**config.mk**
```make
export PLATFORM = ihp-sg13g2
export DESIGN_NAME = dec_gray2bin_pipe
export DESIGN_NICKNAME = d
export VERILOG_FILES = /design/src/rtl/dec_gray2bin_pipe.sv
export SDC_FILE = /design/constraint.sdc
export NUM_CORES = 1
export LEC_CHECK = 0
export BUFFER_PORTS_ARGS = -buffer_cell sg13g2_buf_4
export CAP_MARGIN = 40
export CORE_MARGIN = 30
export CORE_UTILIZATION = 58
export CTS_BUF_LIST = sg13g2_buf_8
export DETAILED_ROUTE_END_ITERATION = 12
export MAX_ROUTING_LAYER = Metal4
export PLACE_DENSITY = 0.86
export SLEW_MARGIN = 15
export SYNTH_ARGS = -nofsm -noshare
export SYNTH_HDL_FRONTEND = slang
export SYNTH_SLANG_ARGS = --single-unit
export TNS_END_PERCENT = 50
```
**constraint.sdc**
```tcl
create_clock -name clk -period 1.8 [get_ports clk]
set_clock_uncertainty 0.05 [all_clocks]
set_input_delay 0 -clock clk [delete_from_list [all_inputs] [get_ports clk]]
set_output_delay 0 -clock clk [all_outputs]
set_load 0.02 [all_outputs]
```
**src/rtl/dec_gray2bin_pipe.sv**
```systemverilog
// dec_gray2bin_pipe: two-stage registered Gray-to-binary decoder with
// valid/ready handshake on both sides. A step checker flags every accepted
// word that is not a single-bit Gray step from the previously accepted word,
// and a saturating counter tallies the flagged words.
module dec_gray2bin_pipe #(
    parameter int WIDTH = 10,
    parameter int ERRW  = 8
) (
    input  logic             clk,
    input  logic             rst_n,
    input  logic             in_valid,
    output logic             in_ready,
    input  logic [WIDTH-1:0] gray_i,
    output logic             out_valid,
    input  logic             out_ready,
    output logic [WIDTH-1:0] bin_o,
    output logic             step_err,
    input  logic             clr,
    output logic [ERRW-1:0]  err_cnt
);

    // Prefix XOR from the MSB down: bin[i] = bin[i+1] ^ g[i].
    function automatic logic [WIDTH-1:0] gray2bin(input logic [WIDTH-1:0] g);
        logic [WIDTH-1:0] b;
        b[WIDTH-1] = g[WIDTH-1];
        for (int i = WIDTH - 2; i >= 0; i--) begin
            b[i] = b[i+1] ^ g[i];
        end
        return b;
    endfunction

    // Stage registers
    logic             s1_v_q, s1_v_d;
    logic [WIDTH-1:0] s1_gray_q;
    logic             s1_err_q;
    logic             s2_v_q, s2_v_d;
    logic [WIDTH-1:0] s2_bin_q;
    logic             s2_err_q;

    // Checker history and error counter
    logic [WIDTH-1:0] prev_q, prev_d;
    logic             have_prev_q, have_prev_d;
    logic [ERRW-1:0]  err_cnt_q, err_cnt_d;

    // Handshake and checker combinational terms
    logic             s2_adv;
    logic             s1_adv;
    logic             accept;
    logic [WIDTH-1:0] step_diff;
    logic             step_err_in;

    // Advance rules, step check and next-state for checker/counter.
    // NOTE: every signal written here gets a default first so no latch can be inferred.
    always_comb begin
        s2_adv      = !s2_v_q || out_ready;
        s1_adv      = !s1_v_q || s2_adv;
        accept      = in_valid && s1_adv;
        s1_v_d      = s1_adv ? accept : s1_v_q;
        s2_v_d      = s2_adv ? s1_v_q : s2_v_q;

        // clr in the same cycle as an accept makes that word the first one.
        step_diff   = gray_i ^ prev_q;
        step_err_in = have_prev_q && !clr && ($countones(step_diff) != 1);

        prev_d      = prev_q;
        have_prev_d = have_prev_q;
        if (accept) begin
            prev_d      = gray_i;
            have_prev_d = 1'b1;
        end else if (clr) begin
            have_prev_d = 1'b0;
        end

        err_cnt_d = err_cnt_q;
        if (clr) begin
            err_cnt_d = '0;
        end else if (accept && step_err_in && (err_cnt_q != {ERRW{1'b1}})) begin
            err_cnt_d = err_cnt_q + ERRW'(1);
        end
    end

    // Stage 1: capture the Gray word and its step flag on an input transfer.
    // NOTE: state updates use non-blocking assignments so every register samples pre-edge values.
    always_ff @(posedge clk or negedge rst_n) begin
        if (!rst_n) begin
            s1_v_q    <= 1'b0;
            s1_gray_q <= '0;
            s1_err_q  <= 1'b0;
        end else begin
            s1_v_q <= s1_v_d;
            // NOTE: payload loads only on accept, so an idle (possibly X) gray_i never enters state.
            if (accept) begin
                s1_gray_q <= gray_i;
                s1_err_q  <= step_err_in;
            end
        end
    end

    // Stage 2: decode to binary and hold while the consumer stalls.
    always_ff @(posedge clk or negedge rst_n) begin
        if (!rst_n) begin
            s2_v_q   <= 1'b0;
            s2_bin_q <= '0;
            s2_err_q <= 1'b0;
        end else begin
            s2_v_q <= s2_v_d;
            if (s2_adv && s1_v_q) begin
                s2_bin_q <= gray2bin(s1_gray_q);
                s2_err_q <= s1_err_q;
            end
        end
    end

    // Checker history and saturating error counter.
    always_ff @(posedge clk or negedge rst_n) begin
        if (!rst_n) begin
            prev_q      <= '0;
            have_prev_q <= 1'b0;
            err_cnt_q   <= '0;
        end else begin
            prev_q      <= prev_d;
            have_prev_q <= have_prev_d;
            err_cnt_q   <= err_cnt_d;
        end
    end

    assign in_ready  = s1_adv;
    assign out_valid = s2_v_q;
    assign bin_o     = s2_bin_q;
    assign step_err  = s2_err_q;
    assign err_cnt   = err_cnt_q;

endmodule

```
After elaboration in Yosys (flattened, before gate mapping)
Cells that the tools add are included.
Storage, ports and cells
  input port bits: 15
  flip-flop bits (word level): 33
  word-level logic and storage cells: 47
Operators by class
  bitwise logic cells: 10
  reduce and logical (&&, ||, !) cells: 13
  multiplexer cells: 4
  eq/ne operators: 2
  add/subtract/negate cells: 10
Operators by type and width (number)
  8-bit 2-to-1 mux: 2
  1-bit by 1-bit adder with 2-bit output: 5
  10-bit bitwise XOR: 1
  1-bit bitwise XOR: 9
  8-bit by 1-bit adder with 8-bit output (second input constant): 1
  8-bit != test (second input constant): 1
  2-bit by 2-bit adder with 3-bit output: 2
  1-bit logical AND: 6
  4-bit by 2-bit adder with 5-bit output: 1
  5-bit by 1-bit != test with 1-bit output (second input constant): 1
  3-bit by 3-bit adder with 4-bit output: 1
  2-bit nonzero test: 2
  1-bit zero test: 3
  1-bit logical OR: 2
  1-bit 2-to-1 mux: 2

Logic depth before layout (Yosys ltp)
Gate-level depths: netlist of the first run.
  depth after elaboration: 11
  gate-level depth with buffers: 9

Least setup slack after synthesis of the first run
Ideal clock, no wire load.
  kind: register to register
  start: register prev_q[3]
  end: register err_cnt_q[0], in the netlist err_cnt[0]
  path buffers: 2
  period minus slack after synthesis: 1.358 ns
  arrival: 1.190 ns
  setup time: 0.118 ns
  stages on the path, launching flop included: 10
  required time: 1.632 ns
  setup slack: 0.442 ns
  cells stage by stage: dfrbpq_1 buf_8 xnor2_1 and3_1 or2_1 nand4_1 a221oi_1 buf_2 a21oi_1 mux2_1
On the way
  word-level cells in the longest chain between the ends: 10
Ends and longest elaborated chain
  start, declared: line 41  | logic [WIDTH-1:0] prev_q, prev_d;
  start signal, assigned: line 121  | prev_q <= prev_d;
  10-bit bitwise XOR: line 62  | step_diff = gray_i ^ prev_q;
  1-bit by 1-bit adder with 2-bit output (not written as such): line 63  | step_err_in = have_prev_q && !clr && ($countones(step_diff) != 1);
  2-bit by 2-bit adder with 3-bit output (not written as such): line 63
  3-bit by 3-bit adder with 4-bit output (not written as such): line 63
  4-bit by 2-bit adder with 5-bit output (not written as such): line 63
  5-bit by 1-bit != test with 1-bit output: line 63
  1-bit logical AND: line 63
  1-bit logical AND (2 in series): line 77  | end else if (accept && step_err_in && (err_cnt_q != {ERRW{1'b1}})) begin
  2-bit nonzero test (no source line)
  end signal, assigned: line 123  | err_cnt_q <= err_cnt_d;
  end, declared: line 43  | logic [ERRW-1:0] err_cnt_q, err_cnt_d;
No other way between the ends.
A chain may end at the register's enable or synchronous reset.

Worst setup path in the final report of the first run
  start: input gray_i[1]
  end: register err_cnt_q[0], in the netlist err_cnt[0]
On the way
  word-level cells in the longest chain between the ends: 10
Ends and longest elaborated chain
  start, declared: line 13  | input logic [WIDTH-1:0] gray_i,
  10-bit bitwise XOR: line 62
  1-bit by 1-bit adder with 2-bit output (not written as such): line 63
  2-bit by 2-bit adder with 3-bit output (not written as such): line 63
  3-bit by 3-bit adder with 4-bit output (not written as such): line 63
  4-bit by 2-bit adder with 5-bit output (not written as such): line 63
  5-bit by 1-bit != test with 1-bit output: line 63
  1-bit logical AND: line 63
  1-bit logical AND (2 in series): line 77
  2-bit nonzero test (no source line)
No other way between the ends.

==> reports/metrics.yaml, run 1 <==
synth:
  synth_sequential_area_ratio_pct: 47.2
  syn-num-nets: 214
  syn_area_mm2: 0.00343
  yosysTopAreaCellShare_pct: 47.2
  ys_ff_latch: 33
  synth_flop_cell: "dfrbpq_1"
  avgSynthCellArea_um2: 17.2
  yosys_warnings: 1
  synthCells: 199
  ys_top_cells_by_area: "dfrbpq_1 (47%), mux2_1 (9.0%), xnor2_1 (7.2%)"
  synth_top_area_cell: "dfrbpq_1"
  synthDistinctLibCells: 31
floorplanning:
  die_height_um: 137
  rows: 20
  fp.coreArea_mm2: 0.00577
  start_util_pct: 59.4
  well_tap_count: 0
  io_pins: 36
  dieArea_mm2: 0.0187
  die_w_um: 137
pwr:
  p_per_area_mw_per_mm2: 546
  finalPower_mw: 2.43
  ir_worst_vdd_uv: 2240
  p_leak_nw: 119
critical_path:
  crit_type: "in2reg"
  worstPathArrival_ns: 1.69
  rr_worst_depth: 8
  r2r_start: "prev_q[1]$_DFFE_PN0P_"
  required_ns: 1.80
  end_kind: "register"
  critical_path.startpoint: "gray_i[1]"
  path_max_fanout: 8
  setup.worst_path.start_class: "primary input"
timing:
  final_max_slew_viol_count: 0
  fin_crit_sh_pct: 94.1
  finalSetupTns_ns: 0
  drv_fanout: 0
  relSlewSlack_pct: 90.1
  worstMarginPinSlew_ns: 0.247
  max_clock_freq_mhz: 591
  rsz0062_at_grt: "no"
  min_period_ns: 1.69
  hold_viol: 0
  final-setup-viol-count: 0
drt:
  vias_per_cell: 5.78
  wire_per_inst_um: 23.4
  ant_nets: 0
  firstDrtPassIters: 4
  dr.first_iter.drc_count: 56
  drc: 0
  vias: 1572
  drt-total-wl_um: 6350
global_routing:
  antenna_found_initial: 0
  grtUsageTotal_pct: 6.62
  overflow: 0
  grt_pass1_vias: 1658
  grt_pass1_wl_um: 10400
  grt_max_degree: 9
clock_network:
  clock_latency_ns: 0.17
  numCtsBuffers: 9
  htreeDepth: 3
  cts_root_buf: "buf_8"
  clk_path_buf_depth: 2
  cts.sinks: 33
  cts_tree: "built"
  clk_pin_slew_ns: 0.03
worst_hold_path:
  hold_start: "out_ready"
  min_path_type: "in2reg"
  holdPathStages: 3
final_layout:
  fin_nets: 282
  drive_above_1_share_pct: 18.4
  antennaDiodeCount: 0
  n_fill_cell: 242
  areaGrowthSynthToFinish_pct: 29.8
  final_common_cell: "buf_4"
  mostFrequentLayoutCells: "buf_4 (35), dfrbpq_1 (33), nand2_1 (24), mux2_1 (17), xnor2_1 (17)"
run:
  drv_cap: 0
placement:
  place_congestion: 0.638
  hpwl_um: 4840
  port_buffers: 35
outcome:
  status: "complete, no violations"
==> final timing paths <==
kind / slack, ns / end
worst min register to register: 0.23 / bin_o[7]$_DFFE_PN0P_
min in group asynchronous: 0.35 / err_cnt[1]$_DFFE_PN0P_
max in group asynchronous: 0.81 / bin_o[3]$_DFFE_PN0P_
worst max-delay path: 0.11 / err_cnt[0]$_DFFE_PN0P_
worst max register to register: 0.15 / err_cnt[0]$_DFFE_PN0P_
worst min-delay path: 0.01 / out_valid$_DFFE_PN0P_
==> kinds of logic after synthesis <==
family | after synthesis | synth area share, %
AOI/OAI and AO/OA | 32 | 9.58
buffers and inverters | 13 | 2.91
DFF | 33 | 47.2
and+or+nand+nor | 80 | 21.0
xor gates and xnor gates | 23 | 9.74
muxes | 18 | 9.58
==> per-layer routing <==
metal / vias to the layer above / GRT usage, % / routed length (µm)
Metal5: - / - / 0
Metal3: 26 / 7.09 / 2760
Metal2: 693 / 12.6 / 3470
Metal4: 0 / 0 / 122
Metal1: 853 / - / -
==> sequential cells by signal, indices dropped and copies added, names as in the netlist <==
register	cells
bin_o	10
prev_q	10
err_cnt	8
have_prev_q	1
out_valid	1
s1_err_q	1
s1_v_q	1
step_err	1
==> critical path, stage by stage <==
cell and delay (ns):
dlygate4sd3_1 0.37, buf_4 0.10, xnor2_1 0.12, xnor2_1 0.19, or2_1 0.12, nand4_1 0.11
a221oi_1 0.23, buf_2 0.20, a21oi_1 0.10, mux2_1 0.15
==> Yosys cell counts (all sizes together) (3+ instances only) <==
cell type / count
nand2: 25
nor2b: 7
xnor2: 17
nand2b: 8
nor3: 4
a21oi: 10
buf: 6
xor2: 6
nor2: 10
nand4: 4
dfrbpq: 33
nand3: 7
and2: 6
a21o: 5
o21ai: 12
mux2: 18
inv: 7
a221oi: 3
==> per-stage QoR <==
stage	instances	hold WS, ns	utilization, %	setup slack [ns]	area, µm²
final	272	0.0130	77.1	0.107	4450
after global routing	272	0.0230	77.1	0.0493	4450
after detailed placement	242	0.115	68.9	0.157	3980
after floorplan	199	0.0468	-	0.442	3430
after CTS	271	0.00664	76.9	0.0691	4440
after global placement	242	0.115	68.9	0.252	3980
==> power by group <==
group,internal (mW),total [mW],switching (mW)
Clock,0.378,0.592,0.214
Sequential,1.17,1.24,0.0682
Combinational,0.304,0.600,0.295
==> layout make-up <==
class / instances / area [µm²] / area share [%]
repair buffers: 63 / 831 / 18.7
inverters: 7 / 38.1 / 0.857
flip-flops and latches: 33 / 1620 / 36.4
clock inverters: 7 / 38.1 / 0.857
multi-input cells: 153 / 1710 / 38.5
clock buffers: 9 / 212 / 4.77
==> timing repair <==
item                       4_1_cts  5_1_grt
hold endpoints to repair        16        0
setup buffers                    0        1
resized for setup                0        1
setup endpoints to repair        0        9
hold buffers                    13        0
Note: power is estimated with default switching activity, not from simulation.
==> inputs of run 2 (changes only) <==
Clock period 1.8 ns to 1.6 ns, I/O delays scaled along.
==> reports/metrics.yaml, run 2 (synthesis gave the netlist of run 1 again) <==
critical_path:
  worstPathArrival_ns: 1.53
  max_stage_delay_ns: 0.35
  path_max_fanout: 8
  cp_cell_sequence: "dlygate4sd3_1 -> buf_4 -> xnor2_1 -> nand2b_1 -> nor2_1 -> nand4_1 -> a221oi_1 -> buf_4 -> nand2_2 -> a221oi_1"
  cpLargestDelayFamily: "buffers and inverters"
  setup.worst_path.start_class: "primary input"
  end_kind: "register"
  required_ns: 1.57
  cp_slowest_cell: "dlygate4sd3_1"
  crit_type: "in2reg"
  path_buf_inv: 3
timing:
  fin_crit_sh_pct: 97.1
  min_period_ns: 1.55
  finalSetupTns_ns: 0
  relSlewSlack_pct: 88.7
  max_clock_freq_mhz: 644
  hold_viol: 0
  worstMarginPinSlew_ns: 0.283
  final_max_slew_viol_count: 0
  drv_fanout: 0
  final-setup-viol-count: 0
clock_network:
  clk_pin_slew_ns: 0.03
  numCtsBuffers: 9
  clock_latency_ns: 0.17
  htreeDepth: 3
  cts_tree: "built"
  clk_path_buf_depth: 2
  cts_root_buf: "buf_8"
  cts.sinks: 33
outcome:
  status: "complete, no violations"
global_routing:
  antenna_found_initial: 0
  grt_pass1_vias: 1594
  grt_max_degree: 9
  grtUsageTotal_pct: 6.67
  overflow: 0
  grt_pass1_wl_um: 10400
final_layout:
  post-route-cell-area_mm2: 0.00451
  final_common_cell: "buf_4"
  n_fill_cell: 221
  antennaDiodeCount: 0
  post-route-util_pct: 78.2
  areaGrowthSynthToFinish_pct: 31.6
  mostFrequentLayoutCells: "buf_4 (36), dfrbpq_1 (33), nand2_1 (24), buf_1 (23)"
  fin_nets: 291
  drive_above_1_share_pct: 18.1
floorplanning:
  die_height_um: 137
  start_util_pct: 59.4
  fp.coreArea_mm2: 0.00577
  well_tap_count: 0
  die_w_um: 137
  io_pins: 36
  rows: 20
  dieArea_mm2: 0.0187
placement:
  place_area_mm2: 0.00402
  place_congestion: 0.637
  port_buffers: 35
  hpwl_um: 4890
worst_hold_path:
  min_path_type: "in2reg"
drt:
  firstDrtPassIters: 4
  vias_per_cell: 5.79
  vias: 1626
  routed-wl-metal4_um: 151
  ant_nets: 0
  wire_per_inst_um: 23.3
  dr.first_iter.drc_count: 87
  drt-total-wl_um: 6540
  wl_metal3_um: 2780
  highest_layer: "Metal4"
  drc: 0
  wl_metal2_um: 3600
run:
  drv_cap: 0
pwr:
  ir_worst_vdd_uv: 9000
  p_leak_nw: 120
  finalPower_mw: 2.76
  p_per_area_mw_per_mm2: 613
-- run 2: worst paths after layout --
check                                            from                endpoint  slack [ns]  cells after the start
worst max-delay path                        gray_i[7]  err_cnt[6]$_DFFE_PN0P_        0.05                     10
worst min register to register   bin_o[5]$_DFFE_PN0P_    bin_o[5]$_DFFE_PN0P_        0.23                      2
worst min-delay path                        out_ready   out_valid$_DFFE_PN0P_        0.01                      3
max in group asynchronous                       rst_n  err_cnt[7]$_DFFE_PN0P_        0.85                      3
worst max register to register  prev_q[8]$_DFFE_PN0P_  err_cnt[6]$_DFFE_PN0P_        0.05                      8
min in group asynchronous                       rst_n  err_cnt[0]$_DFFE_PN0P_        0.35                      2
-- run 2: final cells by class --
class                      count  area (µm²)  area share [%]
multi-input combinational    153        1710            37.9
sequential                    33        1620            35.8
timing repair buffer          72         894            19.8
clock buffer                   9         212            4.71
clock inverter                 7        38.1           0.845
inverter                       7        38.1           0.845
-- run 2: timing repair --
action	CTS	global route
setup buffers	0	5
resized for setup	1	2
pin swaps	0	6
setup endpoints to repair	7	9
hold buffers	11	1
endpoints found under the hold margin	12	1
-- run 2: report_power, final --
group	internal (mW)	total, mW	switching (mW)
Combinational	0.360	0.713	0.353
Clock	0.425	0.667	0.241
Sequential	1.32	1.38	0.0676
Total	2.10	2.76	0.661
-- run 2: routing by layer --
metal	vias to the layer above	GRT usage, %
Metal3	38	7.00
Metal4	0	0
Metal2	712	12.9
Metal1	876	-
Metal5	-	-
-- run 2: stage by stage --
step	setup WS [ns]	instances	hold WS, ns
after floorplan	0.242	199	0.0468
after global placement	0.0703	248	0.113
after detailed placement	0.00450	248	0.116
after CTS	0.00659	275	0.00236
after global routing	-0.0402	281	0.00287
final	0.0463	281	0.0111
-- run 2: worst register-to-register path, stage delays in order, from the launching register on --
cell and delay [ns]:
dfrbpq_1 0.21, xnor2_1 0.18, and3_1 0.18, or2_1 0.08, nand4_1 0.11, a221oi_1 0.19, buf_4 0.17, nand2_2 0.07
a221oi_1 0.14
==> inputs of run 3 (changes only) <==
==> constraint.sdc (replaced) <==
create_clock -name clk -period 1.5 [get_ports clk]
set_clock_uncertainty 0.05 [all_clocks]
set_input_delay 0 -clock clk [delete_from_list [all_inputs] [get_ports clk]]
set_output_delay 0 -clock clk [all_outputs]
set_load 0.1 [all_outputs]
==> reports/metrics.yaml, run 3 (synthesis gave the netlist of run 1 again) <==
placement:
  hpwl_um: 5110
  port_buffers: 35
  place_area_mm2: 0.00408
  place_congestion: 0.630
clock_network:
  htreeDepth: 3
  clk_path_buf_depth: 2
  cts_tree: "built"
  clk_pin_slew_ns: 0.03
  cts_root_buf: "buf_8"
  cts.sinks: 33
  clock_latency_ns: 0.17
  numCtsBuffers: 9
pwr:
  combPwrFrac_pct: 35.3
  seq_power_share_pct: 43.7
  ir_worst_vdd_uv: 7520
  p_int_mw: 2.28
  clkPwrFrac_pct: 21.0
  p_per_area_mw_per_mm2: 726
  swShare_pct: 32.4
  p_leak_nw: 114
  p_sw_mw: 1.09
critical_path:
  crit_type: "reg2reg"
  max_stage_delay_ns: 0.22
  cp_slowest_cell: "a221oi_1"
  end_kind: "register"
  setup.worst_path.start_class: "register"
  path_max_fanout: 8
  required_ns: 1.50
  path_buf_inv: 2
  cp_cell_sequence: "xnor2_1 -> buf_1 -> o21ai_1 -> nand2_1 -> nand4_1 -> a221oi_1 -> buf_4 -> a21oi_2 -> mux2_1"
  worstPathArrival_ns: 1.55
  cpLargestDelayFamily: "compound AO/OA/AOI/OAI gates"
floorplanning:
  start_util_pct: 59.4
  dieArea_mm2: 0.0187
  die_height_um: 137
  die_w_um: 137
  fp.coreArea_mm2: 0.00577
  rows: 20
  well_tap_count: 0
  io_pins: 36
timing:
  fin_crit_sh_pct: 103
  rsz0062_at_grt: "yes"
  fin_hold_ws_ns: 0.0283
  hold_viol: 0
  final-setup-viol-count: 9
  max_clock_freq_mhz: 646
  drv_fanout: 0
  worstMarginPinSlew_ns: 0.247
  min_period_ns: 1.55
  setup_slack_ns: -0.0473
  relSlewSlack_pct: 90.2
  final_max_slew_viol_count: 0
final_layout:
  fin_nets: 303
  post-route-util_pct: 80.5
  drive_above_1_share_pct: 21.8
  mostFrequentLayoutCells: "buf_4 (35), buf_1 (33), dfrbpq_1 (31), nand2_1 (23)"
  post-route-cell-area_mm2: 0.00464
  areaGrowthSynthToFinish_pct: 35.5
  final_common_cell: "buf_4"
  antennaDiodeCount: 0
global_routing:
  overflow: 0
  grt_pass1_vias: 1673
  grt_max_degree: 9
  antenna_found_initial: 0
  grt_pass1_wl_um: 10600
  grtUsageTotal_pct: 6.86
drt:
  vias: 1704
  vias_per_cell: 5.82
  wire_per_inst_um: 24.5
  ant_nets: 0
  drc: 0
  dr.first_iter.drc_count: 170
  drt-total-wl_um: 7170
  firstDrtPassIters: 4
outcome:
  status: "finished with violations"
  violations: "setup timing"
run:
  drv_cap: 0
worst_hold_path:
  min_path_type: "in2reg"
[run 3: final timing paths]
kind / start / endpoint / slack [ns] / cells past startpoint
hold / removal: out_ready / out_valid$_DFFE_PN0P_ / 0.03 / 3
setup reg to reg: prev_q[8]$_DFFE_PN0P_ / err_cnt[1]$_DFFE_PN0P_ / -0.05 / 9
setup / recovery: prev_q[8]$_DFFE_PN0P_ / err_cnt[1]$_DFFE_PN0P_ / -0.05 / 9
hold reg to reg: bin_o[8]$_DFFE_PN0P_ / bin_o[8]$_DFFE_PN0P_ / 0.23 / 2
max in group asynchronous: rst_n / bin_o[8]$_DFFE_PN0P_ / 0.58 / 4
min in group asynchronous: rst_n / err_cnt[7]$_DFFE_PN0P_ / 0.37 / 2
[run 3: layer usage]
layer	routed length (µm)	vias to the layer above	global-route usage, %	part of all wire [%]
Metal3	2830	34	7.00	39
Metal4	200	0	0	2.8
Metal2	4140	779	13.6	58
Metal1	-	891	-	-
Metal5	0	-	-	0
[run 3: cell type report]
class                   count  area, µm²
clock inverters             7       38.1
clock buffers               9        212
multi-input cells         153       1750
inverters                   7       38.1
fillers                   208       1130
repair buffers             84        980
flip-flops and latches     33       1620
[run 3: stage by stage]
stage,setup TNS [ns],worst slack [ns],cells,total power [mW]
finish,-0.277,-0.0473,293,3.37
detailed placement,0,0.0165,254,2.60
CTS,0,0.00176,282,3.34
global placement,0,0.0790,254,2.57
global route,-0.996,-0.125,293,3.50
floorplan,-5.50,-0.316,199,2.28
[run 3: tightest hold or removal path, delay by kind of cell]
family                 cells  cell delay, ns
buffers and inverters      1            0.07
and+or+nand+nor            2            0.14
[run 3: power by group through the flow]
stage          registers [mW]  logic [mW]  clock network [mW]
2_1_floorplan            1.89       0.392                   0
3_3_place_gp             1.48        1.10                   0
3_5_place_dp             1.48        1.12                   0
4_1_cts                  1.48        1.14               0.720
5_1_grt                  1.49        1.26               0.753
6_report                 1.47        1.19               0.708
[run 3: timing repair]
item | in CTS | in global routing
hold buffers | 11 | 1
resized for setup | 0 | 10
setup buffers | 1 | 11
setup endpoints to repair | 1 | 9
gates cloned | 0 | 0
endpoints found under the hold margin | 15 | 1
pin swaps | 3 | 21
